==> src/rtl/micro_sequencer.sv <==
// Microprogram sequencer: computes the next control address (CAR) from a small op set.
// Optional return stack for CALL/RET is enabled by defining MICRO_SEQ_STACK_EN.
module micro_sequencer #(
  parameter int CAR_W     = 11,
  parameter int OP_W      = 7,
  parameter int NCOND     = 8,
  parameter int STK_DEPTH = 4
) (
  input  logic                         CLK,
  input  logic                         RST,
  input  logic [2:0]                   NEXT_SEL,
  input  logic [CAR_W-1:0]             JADDR,
  input  logic [NCOND-1:0]             COND,
  input  logic [$clog2(NCOND)-1:0]     CSEL,
  input  logic                         CPOL,
  input  logic [OP_W-1:0]              OPCODE,
  input  logic                         MEM_REQ,
  input  logic                         MEM_RDY,
  output logic [CAR_W-1:0]             CAR,
  output logic                         STALL,
  output logic [$clog2(STK_DEPTH):0]   STK_LVL,
  output logic                         STK_ERR
);

  localparam int LVL_W = $clog2(STK_DEPTH) + 1;

  typedef enum logic [2:0] {
    OP_INC  = 3'b000,
    OP_JMP  = 3'b001,
    OP_CJMP = 3'b010,
    OP_MAP  = 3'b011,
    OP_CALL = 3'b100,
    OP_RET  = 3'b101,
    OP_HOLD = 3'b110,
    OP_ZERO = 3'b111
  } nextOp_e;

  logic [CAR_W-1:0] carQ, carD;
  logic [CAR_W-1:0] carInc;
  logic [CAR_W-1:0] mapAddr;
  logic             taken;

  assign STALL   = MEM_REQ & ~MEM_RDY;
  assign carInc  = carQ + CAR_W'(1);
  assign taken   = COND[CSEL] ^ CPOL;
  // Each opcode owns an aligned block of eight microwords.
  assign mapAddr = CAR_W'({OPCODE, 3'b000});
  assign CAR     = carQ;

`ifdef MICRO_SEQ_STACK_EN
  localparam int IDX_W = (STK_DEPTH > 1) ? $clog2(STK_DEPTH) : 1;

  logic [CAR_W-1:0] stkQ [STK_DEPTH];
  logic [LVL_W-1:0] lvlQ, lvlD;
  logic             errQ, errD;
  logic             push;
  logic [IDX_W-1:0] pushIdx, popIdx;

  assign pushIdx = IDX_W'(lvlQ);
  assign popIdx  = IDX_W'(lvlQ - LVL_W'(1));
  assign STK_LVL = lvlQ;
  assign STK_ERR = errQ;

  // Stack entries carry no reset; occupancy alone decides what is valid.
  always_ff @(posedge CLK) begin
    if (push) begin
      stkQ[pushIdx] <= carInc;
    end
  end

  always_ff @(posedge CLK or negedge RST) begin
    if (!RST) begin
      lvlQ <= '0;
      errQ <= 1'b0;
    end else begin
      lvlQ <= lvlD;
      errQ <= errD;
    end
  end
`else
  assign STK_LVL = '0;
  assign STK_ERR = 1'b0;
`endif

  always_ff @(posedge CLK or negedge RST) begin
    if (!RST) begin
      carQ <= '0;
    end else begin
      carQ <= carD;
    end
  end

  always_comb begin
    carD = carQ;
`ifdef MICRO_SEQ_STACK_EN
    lvlD = lvlQ;
    errD = errQ;
    push = 1'b0;
`endif
    if (!STALL) begin
      case (nextOp_e'(NEXT_SEL))
        OP_INC:  carD = carInc;
        OP_JMP:  carD = JADDR;
        OP_CJMP: carD = taken ? JADDR : carInc;
        OP_MAP:  carD = mapAddr;
`ifdef MICRO_SEQ_STACK_EN
        OP_CALL: begin
          if (lvlQ == LVL_W'(STK_DEPTH)) begin
            errD = 1'b1;
            carD = carInc;
          end else begin
            push = 1'b1;
            lvlD = lvlQ + LVL_W'(1);
            carD = JADDR;
          end
        end
        OP_RET: begin
          if (lvlQ == '0) begin
            errD = 1'b1;
            carD = carInc;
          end else begin
            lvlD = lvlQ - LVL_W'(1);
            carD = stkQ[popIdx];
          end
        end
`else
        OP_CALL: carD = carInc;
        OP_RET:  carD = carInc;
`endif
        OP_HOLD: carD = carQ;
        OP_ZERO: carD = '0;
        default: carD = carQ;
      endcase
    end
  end

endmodule

==> config.mk <==
export PLATFORM = asap7
export DESIGN_NAME = micro_sequencer
export DESIGN_NICKNAME = d
export VERILOG_FILES = /design/src/rtl/micro_sequencer.sv
export SDC_FILE = /design/constraint.sdc
export NUM_CORES = 1
export LEC_CHECK = 0
export BUFFER_PORTS_ARGS = -buffer_cell BUFx2_ASAP7_75t_R
export CORE_AREA = 1 1 6.6 6.8
export CORNER = WC
export CTS_BUF_LIST = BUFx4_ASAP7_75t_R BUFx8_ASAP7_75t_R
export DETAILED_ROUTE_END_ITERATION = 10
export DIE_AREA = 0 0 7.6 7.8
export PLACE_DENSITY = 0.83
export SLEW_MARGIN = 20
export SYNTH_ARGS = -nofsm -noshare
export SYNTH_HDL_FRONTEND = slang
export SYNTH_SLANG_ARGS = --single-unit
==> constraint.sdc <==
# times in ps, capacitances in fF
create_clock -name CLK -period 875 [get_ports CLK]
set_input_delay 175 -clock CLK [delete_from_list [all_inputs] [get_ports CLK]]
set_output_delay 175 -clock CLK [all_outputs]
set_load 2 [all_outputs]
==> results of run 1 <==
path summary, 6_finish.rpt:
check	endpoint	slack [ps]	cells after the start
max	CAR[10]$_DFFE_PN0P_	349	7
min	CAR[6]$_DFFE_PN0P_	105	1
max reg2reg	CAR[10]$_DFFE_PN0P_	349	7
min reg2reg	CAR[9]$_DFFE_PN0P_	121	2
max in group asynchronous	CAR[10]$_DFFE_PN0P_	746	1
min in group CLK	CAR[9]$_DFFE_PN0P_	121	2
cells in the mapped netlist:
cell / count / area share, %
AND2x2: 12 / 6.5
AND3x1: 4 / 2.2
AND5x1: 1 / 0.72
AO21x1: 21 / 11
AO221x1: 4 / 3.6
AO221x2: 4 / 3.9
AO222x2: 2 / 2.2
AO31x2: 2 / 2.9
AO32x1: 1 / 0.72
AOI21x1: 1 / 0.72
BUFx2: 11 / 4.9
BUFx3: 2 / 1.1
BUFx4f: 1 / 0.72
BUFx6f: 1 / 0.90
DFFASRHQNx1: 11 / 26
INVx1: 19 / 5.1
NAND2x1: 13 / 7.0
NOR2x1: 3 / 1.6
OA211x2: 6 / 4.3
OA21x2: 1 / 0.63
OA22x2: 1 / 0.90
OAI21x1: 3 / 2.2
OAI22x1: 2 / 1.8
OR2x2: 6 / 3.2
OR2x4: 1 / 0.72
OR3x1: 4 / 2.2
OR4x1: 2 / 1.3
OR4x2: 1 / 0.72
TIEHIx1: 1 / 0.27
TIELOx1: 1 / 0.27
metal layers:
layer  vias to the layer above  GRT usage (%)  share of wire (%)
M1                         574              -                  -
M2                         717           14.0                 34
M3                         105           15.6                 49
M4                          24           2.34                 10
M5                           0           4.08                6.9
M6                           0              0                  0
M7                           -              0                  0
through the flow:
stage          std cells  hold WS [ps]  instance area [um2]  setup slack (ps)
3_5_place_dp         230           119                 20.3               295
4_1_cts              234           107                 20.7               349
5_1_grt              234           106                 20.7               334
3_3_place_gp         230           120                 20.3               304
6_report             234           105                 20.7               349
2_1_floorplan        155           129                 16.8               340
power groups by stage:
| stage | clock (mW) | sequential (mW) | combinational (mW) |
|---|---|---|---|
| floorplan | 0 | 0.0164 | 0.0188 |
| CTS | 0.00921 | 0.0167 | 0.0228 |
| global placement | 0 | 0.0168 | 0.0224 |
| global route | 0.00966 | 0.0170 | 0.0238 |
| detailed placement | 0 | 0.0169 | 0.0227 |
| finish | 0.00930 | 0.0166 | 0.0227 |
critical path, delay by kind of cell (launching register included):
kind                   cells  cell delay, ps
buffers and inverters      1              20
AND/OR/NAND/NOR            5             326
AO/OA/AOI/OAI              1              33
flip-flops                 1             117
placed cells by master (no fill, tap or decap):
cell type / instances
BUFx2: 48
AO21x1: 21
INVx1: 19
NAND2x1: 13
AND2x2: 12
DFFASRHQNx1: 11
TIEHIx1: 11
OR2x2: 6
OA211x2: 6
OR3x1: 4
AND3x1: 4
AO221x2: 4
AO221x1: 4
TIELOx1: 4
OAI21x1: 3
NOR2x1: 3
BUFx4: 3
OAI22x1: 2
AO31x2: 2
OR4x1: 2
AO222x2: 2
OR4x2: 1
AOI21x1: 1
OR2x4: 1
OA22x2: 1
OA21x2: 1
AO32x1: 1
AND5x1: 1
INVx2: 1
cells by family (layout without fill, tap and decap cells):
family / count (synthesis) / after routing / synth area share (%)
other: 2 / 15 / 0.538
AO/OA/AOI/OAI: 48 / 48 / 35.1
AND/OR/NAND/NOR: 47 / 47 / 26.0
buffers and inverters: 34 / 71 / 12.7
flip-flops: 11 / 11 / 25.7
final cells by class:
cell class / instances / area (um2) / share of cell area, %
Multi-Input combinational cell: 95 / 9.93 / 48.0
Sequential cell: 11 / 4.17 / 20.2
Timing Repair Buffer: 48 / 3.50 / 16.9
Tap cell: 42 / 1.22 / 5.92
Inverter: 19 / 0.831 / 4.02
Tie cell: 15 / 0.656 / 3.17
Clock buffer: 3 / 0.306 / 1.48
Clock inverter: 1 / 0.0583 / 0.282
==> flow_summary.yaml, run 1 <==
drt:
  wl_per_cell_um: 1.49
  ant_nets: 0
  wl_m4_um: 35
  route.m3.wl_um: 169
  vias: 1420
  totalWireLength_um: 348
  drc: 0
  firstDrtPassIters: 4
  vias_per_cell: 6.07
  drtIter0Drc: 29
  m2Wirelength_um: 119
final_layout:
  final_util_pct: 65.6
  largest_register_ffs: 11
  fillCellCount: 184
  drive_above_1_share_pct: 45.8
  syn_to_final_growth_pct: 27.2
  layout.nets: 230
  antenna_cells: 0
place:
  gp_congestion: 0.478
  portBuffers: 48
  dpl.hpwl_um: 298
global_routing:
  grt_max_degree: 17
  grt-ovfl-total: 0
  first_global_vias: 1410
  grt_first_pass_wirelength_um: 578
  gr-usage-all-layers_pct: 7.35
logic_synthesis:
  synth_cell_types: 30
  syn_area_um2: 16.3
  synth_seq_area_share_pct: 25.7
  ys_ff_latch: 11
  synth_cells: 142
  avgSynthCellArea_um2: 0.114
  yosysWarnings: 1
clocking:
  htree_levels: 1
  cts_inserted_buffers: 3
  cts.sinks: 11
  post_cts_resized: 0
  cts_setup_buffers: 0
  hold_buffers: 0
  root_buffer: "BUFx4"
  ctsLongestPathBuffers: 2
  clock_latency_ps: 70
  clk_pin_slew_ps: 27
  cts_tree: "built"
power:
  clkPwrFrac_pct: 19.1
  total_power_mw: 0.0486
  p_int_mw: 0.0305
  power_density_nw_per_um2: 2350
  combinationalPowerShare_pct: 46.7
  power_frac_seq_pct: 34.2
  swShare_pct: 36.9
  ir_worst_vdd_mv: 1.72
  p_leak_nw: 192
  p_switching_mw: 0.0180
run_status:
  run_status: "finished clean"
critical_path:
  crit_slowest_cell: "DFFASRHQNx1"
  cp.arrival_ps: 567
  crit_required_ps: 916
  critical_path.max_fanout: 5
  endpoint_kind: "flop"
  reg2reg_from: "CAR[3]$_DFFE_PN0P_"
  crit_top_cell: "OR3x1"
  critPathMaxStageDelay_ps: 117
  crit_type: "flop to flop"
  cp_cell_sequence: "OR4x2 -> OR3x1 -> OR2x2 -> OR3x1 -> INVx1 -> AND5x1 -> AO221x2"
  cp-start-kind: "flop"
  startpoint: "CAR[3]$_DFFE_PN0P_"
timing:
  worst_pin_slew_ps: 123
  fmax_mhz: 1900
  rsz0062_at_grt: "false"
  tns_ps: 0
  finalHoldViolCount: 0
  post-route-min-period_ps: 526
  relSlewSlack_pct: 61.5
  slew_viol_final: 0
  period_share_pct: 60.2
  clock-skew-final_ps: 3.81
  setup_viol: 0
flow_run:
  cap_violations: 0
die:
  start_util_pct: 51.5
  die_w_um: 7.60
  coreArea_um2: 31.5
  die-area_um2: 59.3
  io_pins: 53
  fp-row-count: 21
  die_h_um: 7.80
min_path:
  hp-class: "input port to asynchronous set/reset pin"
No activity file was read; power rests on OpenSTA's default activity.
==> run 2: changes to the inputs <==
ABC_AREA = 1   (was not set)
CORE_AREA = 1 1 7.5 7.7   (was 1 1 6.6 6.8)
DIE_AREA = 0 0 8.5 8.7   (was 0 0 7.6 7.8)
PLACE_DENSITY = 0.74   (was 0.83)
clock period = 429 ps   (was 875 ps; I/O delays follow)
==> run 2 against run 1 <==
Area after synthesis up 16%. Final area up 20%. Clock skew decreased by 1.3 ps. Largest power group unchanged.
==> flow_summary.yaml, run 2 <==
run_status:
  run_status: "finished clean"
final_layout:
  largest_register_ffs: 11
  final-seq-area_um2: 4.17
  drive_above_1_share_pct: 36.5
  fillCellCount: 252
  multiInputGateArea_um2: 12.5
  final_common_cell: "BUFx2"
  final_cell_mix: "59 x BUFx2, 27 x AOI21x1, 25 x NOR2x1"
  layout.nets: 271
  fin_cells: 281
  finalInstanceArea_um2: 24.7
  antenna_cells: 0
  syn_to_final_growth_pct: 30.8
min_path:
  hp-class: "input port to asynchronous set/reset pin"
power:
  power_density_nw_per_um2: 4530
  p_switching_mw: 0.0447
  combinationalPowerShare_pct: 54.4
  clkPwrFrac_pct: 19.0
  p_int_mw: 0.0671
  swShare_pct: 39.9
  ir_worst_vdd_mv: 1.07
  power_frac_seq_pct: 26.6
  p_leak_nw: 227
timing:
  post-route-min-period_ps: 396
  fmax_mhz: 2520
  setup_viol: 0
  whs_ps: 17.9
  slew_viol_final: 0
  setup_ws_ps: 32.8
  period_share_pct: 92.3
  worst_pin_slew_ps: 101
  clock-skew-final_ps: 2.53
  relSlewSlack_pct: 68.4
  rsz0062_at_grt: "false"
  tns_ps: 0
  finalHoldViolCount: 0
critical_path:
  crit_top_cell: "NAND2x1"
  critical_path.max_fanout: 4
  cp-start-kind: "flop"
  endpoint_kind: "flop"
  crit_type: "flop to flop"
  critPathMaxStageDelay_ps: 111
  crit_required_ps: 468
  cp_cell_sequence: "NOR2x1 -> NAND2x1 -> NOR2x1 -> NAND2x1 -> XOR2x2 -> OAI21x1 -> NAND2x1 -> AOI21x1 -> OAI21x1"
  cp.arrival_ps: 435
  crit_slowest_cell: "DFFASRHQNx1"
logic_synthesis:
  synth_comb_area_leader: "compound AO/OA/AOI/OAI gates"
  async_flop_share_pct: 100
  synth-simple-area-share_pct: 24.7
  avgSynthCellArea_um2: 0.114
  synthTopCellsByArea: "DFFASRHQNx1 22%, AOI21x1 17%, OAI21x1 13%, NOR2x1 12%, XOR2x2 5.9%"
  synth-main-ff-cell: "DFFASRHQNx1"
  synth_xor_area_share_pct: 5.94
  synthAdderAreaFrac_pct: 0
  synth_seq_area_share_pct: 22.1
  yosys-top-cells-count: "27 x AOI21x1, 25 x NOR2x1, 23 x INVx1"
  syn_area_um2: 18.9
  ys_ff_latch: 11
  synth_largest_area_cell: "DFFASRHQNx1"
  yosysMostFrequentCell: "AOI21x1"
  synth_cell_types: 23
  synth_cells: 166
  synth_compound_area_share_pct: 35.3
  synth_top_area_share_pct: 22.1
  yosysWarnings: 1
global_routing:
  grt-ovfl-total: 0
  first_global_vias: 1554
  gr-usage-all-layers_pct: 6.50
  grt_max_degree: 12
  grt_first_pass_wirelength_um: 613
die:
  die-area_um2: 74.0
  start_util_pct: 45.4
  die_w_um: 8.50
  die_h_um: 8.70
  coreArea_um2: 41.6
  io_pins: 53
  fp-row-count: 24
drt:
  ant_nets: 0
  drtIter0Drc: 21
  firstDrtPassIters: 2
  vias_per_cell: 5.43
  route.m3.wl_um: 163
  wl_m4_um: 42
  totalWireLength_um: 363
  vias: 1525
  m2Wirelength_um: 133
  drc: 0
  wl_per_cell_um: 1.29
place:
  numPlacedInstances: 277
  portBuffers: 48
  dpl.hpwl_um: 315
  pre_cts_ws_ps: -22.4
  dpl-instance-area_um2: 24.3
  gp_congestion: 0.495
clocking:
  clock_latency_ps: 69
  cts_tree: "built"
  cts_inserted_buffers: 3
  root_buffer: "BUFx4"
  htree_levels: 1
  post_cts_resized: 0
  hold_buffers: 0
  cts_setup_buffers: 0
  clk_pin_slew_ps: 24
  ctsLongestPathBuffers: 2
  cts.sinks: 11
flow_run:
  cap_violations: 0
## run 2: cell families after synthesis
group,count (synthesis)
DFF,11
other,2
xor gates and xnor gates,7
AOI/OAI and AO/OA,60
and+or+nand+nor,51
buffers and inverters,35
## run 2: cell type report
cell class | instances | area share, %
Inverter | 25 | 4.72
Tap cell | 48 | 5.66
Clock buffer | 4 | 1.65
Timing Repair Buffer | 60 | 18.0
Tie cell | 15 | 2.65
Sequential cell | 11 | 16.9
Multi-Input combinational cell | 118 | 50.4
## run 2: critical path, delay by kind of cell (launching register included)
family	cells	cell delay, ps
and+or+nand+nor	5	143
xor gates and xnor gates	1	58
DFF	1	111
AOI/OAI and AO/OA	3	54
## run 2: per-layer routing
layer | track usage (%) | vias up | share of wire, %
M1 | - | 645 | -
M2 | 13.7 | 775 | 37
M3 | 11.8 | 77 | 45
M4 | 3.38 | 28 | 12
M5 | 3.19 | 0 | 6.6
M6 | 0 | 0 | 0
M7 | 0 | - | 0
## run 2: power groups by stage
stage          clock network, mW  registers (mW)  logic [mW]
2_1_floorplan                  0          0.0305      0.0454
3_3_place_gp                   0          0.0301      0.0611
3_5_place_dp                   0          0.0302      0.0613
4_1_cts                   0.0214          0.0298      0.0614
5_1_grt                   0.0222          0.0300      0.0643
6_report                  0.0213          0.0298      0.0609
## run 2: metrics by stage
step                      total power [mW]  utilization (%)
final                                0.112             59.3
after global routing                 0.117             59.3
after CTS                            0.113             59.3
after detailed placement            0.0916             58.4
after global placement              0.0912             58.4
after floorplan                     0.0759                -
## run 2: worst paths after layout
check / slack (ps) / startpoint / end / depth (start not counted)
setup / recovery: 33 / CAR[1]$_DFFE_PN0P_ / CAR[9]$_DFFE_PN0P_ / 9
setup reg to reg: 33 / CAR[1]$_DFFE_PN0P_ / CAR[9]$_DFFE_PN0P_ / 9
max in group asynchronous: 389 / RST / CAR[9]$_DFFE_PN0P_ / 1
min in group CLK: 48 / JADDR[7] / CAR[7]$_DFFE_PN0P_ / 3
hold / removal: 18 / RST / CAR[7]$_DFFE_PN0P_ / 1
hold reg to reg: 110 / CAR[10]$_DFFE_PN0P_ / CAR[10]$_DFFE_PN0P_ / 3
==> run 3: changes to the inputs <==
GPL_TIMING_DRIVEN = 0   (was not set)
==> run 3 against run 2 <==
Worst setup slack got worse by 14 ps. Flip-flop and latch count unchanged. Non-clock buffer count decreased by 2. Routed wire length increased by 2.8%. Critical endpoint unchanged. Largest cell class unchanged. Largest power group unchanged.
==> flow_summary.yaml, run 3 (synthesis results as in run 2) <==
critical_path:
  crit_required_ps: 468
  endpoint_kind: "flop"
  reg2reg_depth: 9
  timing.rr.end: "CAR[9]$_DFFE_PN0P_"
  critical_path.max_fanout: 5
  reg2reg_from: "CAR[1]$_DFFE_PN0P_"
  cp.arrival_ps: 449
  rrSetupSlack_ps: 19
  crit_slowest_cell: "DFFASRHQNx1"
  crit_top_cell: "NAND2x1"
  cp-start-kind: "flop"
  critPathMaxStageDelay_ps: 102
  crit_type: "flop to flop"
  cp_cell_sequence: "NOR2x1 -> NAND2x1 -> NOR2x1 -> NAND2x1 -> XOR2x2 -> OAI21x1 -> NAND2x1 -> AOI21x1 -> OAI21x1"
drt:
  drtIter0Drc: 18
  wl_m4_um: 37
  firstDrtPassIters: 2
  vias: 1540
  drc: 0
  route.m3.wl_um: 168
  wl_per_cell_um: 1.34
  ant_nets: 0
  totalWireLength_um: 373
  m2Wirelength_um: 142
  vias_per_cell: 5.52
timing:
  setup_ws_ps: 18.9
  rsz0062_at_grt: "false"
  fmax_mhz: 2440
  finalHoldViolCount: 0
  relSlewSlack_pct: 45.1
  whs_ps: 17.3
  worst_pin_slew_ps: 176
  clock-skew-final_ps: 2.83
  post-route-min-period_ps: 410
  period_share_pct: 95.6
  slew_viol_final: 0
  setup_viol: 0
  tns_ps: 0
die:
  die_w_um: 8.50
  coreArea_um2: 41.6
  die_h_um: 8.70
  start_util_pct: 45.4
  die-area_um2: 74.0
  fp-row-count: 24
  io_pins: 53
clocking:
  htree_levels: 1
  cts_inserted_buffers: 3
  cts.sinks: 11
  ctsLongestPathBuffers: 2
  cts_tree: "built"
  hold_buffers: 0
  clk_pin_slew_ps: 25
  root_buffer: "BUFx4"
  clock_latency_ps: 69
global_routing:
  grt-ovfl-total: 0
  first_global_vias: 1601
  grt_first_pass_wirelength_um: 646
  gr-usage-all-layers_pct: 6.83
  grt_max_degree: 12
place:
  gp_congestion: 0.499
  dpl.hpwl_um: 314
  dpl-instance-area_um2: 24.2
  numPlacedInstances: 273
  pre_cts_ws_ps: -13.6
  portBuffers: 46
power:
  p_leak_nw: 235
  total_power_mw: 0.111
  power_density_nw_per_um2: 4490
  ir_worst_vdd_mv: 1.06
final_layout:
  final_util_pct: 59.5
  final_common_cell: "BUFx2"
  fin_cells: 279
  final_cell_mix: "55 x BUFx2, 27 x AOI21x1, 25 x NOR2x1"
  fillCellCount: 260
  syn_to_final_growth_pct: 31.1
  antenna_cells: 0
  drive_above_1_share_pct: 35.9
  largest_register_ffs: 11
  finalInstanceArea_um2: 24.8
  layout.nets: 269
run_status:
  run_status: "finished clean"
flow_run:
  cap_violations: 0
min_path:
  hp-class: "input port to asynchronous set/reset pin"
==> run 3: changes by cell type in the layout (fill, tap and decap cells not counted) <==
cell and delta:
BUFx2 -4, BUFx12f +1, BUFx3 +1
==> run 3: worst max-delay path by stage <==
stage                  startpoint                 end  slack [ps]
2_1_floorplan  CAR[0]$_DFFE_PN0P_  CAR[9]$_DFFE_PN0P_          22
3_3_place_gp              CSEL[2]  CAR[1]$_DFFE_PN0P_         -10
3_5_place_dp              COND[6]  CAR[8]$_DFFE_PN0P_         -14
4_1_cts        CAR[1]$_DFFE_PN0P_  CAR[9]$_DFFE_PN0P_          12
5_1_grt        CAR[1]$_DFFE_PN0P_  CAR[9]$_DFFE_PN0P_         0.9
6_report       CAR[1]$_DFFE_PN0P_  CAR[9]$_DFFE_PN0P_          19
==> run 3: final cells by class <==
type / instances / area (um2) / share of cell area (%)
clock buffer: 4 / 0.408 / 1.65
buffer: 10 / 1.01 / 4.06
tie: 15 / 0.656 / 2.65
sequential: 11 / 4.17 / 16.8
multi-input combinational: 118 / 12.5 / 50.3
tap: 48 / 1.40 / 5.65
inverter: 25 / 1.17 / 4.71
timing repair buffer: 48 / 3.50 / 14.1
==> run 3: worst max-delay path, delay by kind of cell, from the launching register on <==
family	cells	cell delay [ps]
DFF	1	102
xor gates and xnor gates	1	42
AOI/OAI and AO/OA	3	55
and+or+nand+nor	5	180
==> run 3: metal layers <==
| metal | track usage [%] | share of wire (%) |
|---|---|---|
| M4 | 2.80 | 9.9 |
| M2 | 14.5 | 38 |
| M6 | 0 | 0 |
| M7 | 0 | 0 |
| M5 | 3.30 | 6.4 |
| M3 | 12.9 | 45 |
==> run 3: timing repair <==
| action | CTS | global route |
|---|---|---|
| endpoints found under the setup margin | 1 | 1 |
| gates resized for setup | 0 | 0 |
| pin swaps | 0 | 1 |
| setup buffers | 1 | 1 |
==> run 3: power by group <==
part           switching (mW)  internal, mW
Sequential            0.00346        0.0266
Combinational          0.0327        0.0271
Clock                 0.00823        0.0130
Total                  0.0443        0.0667
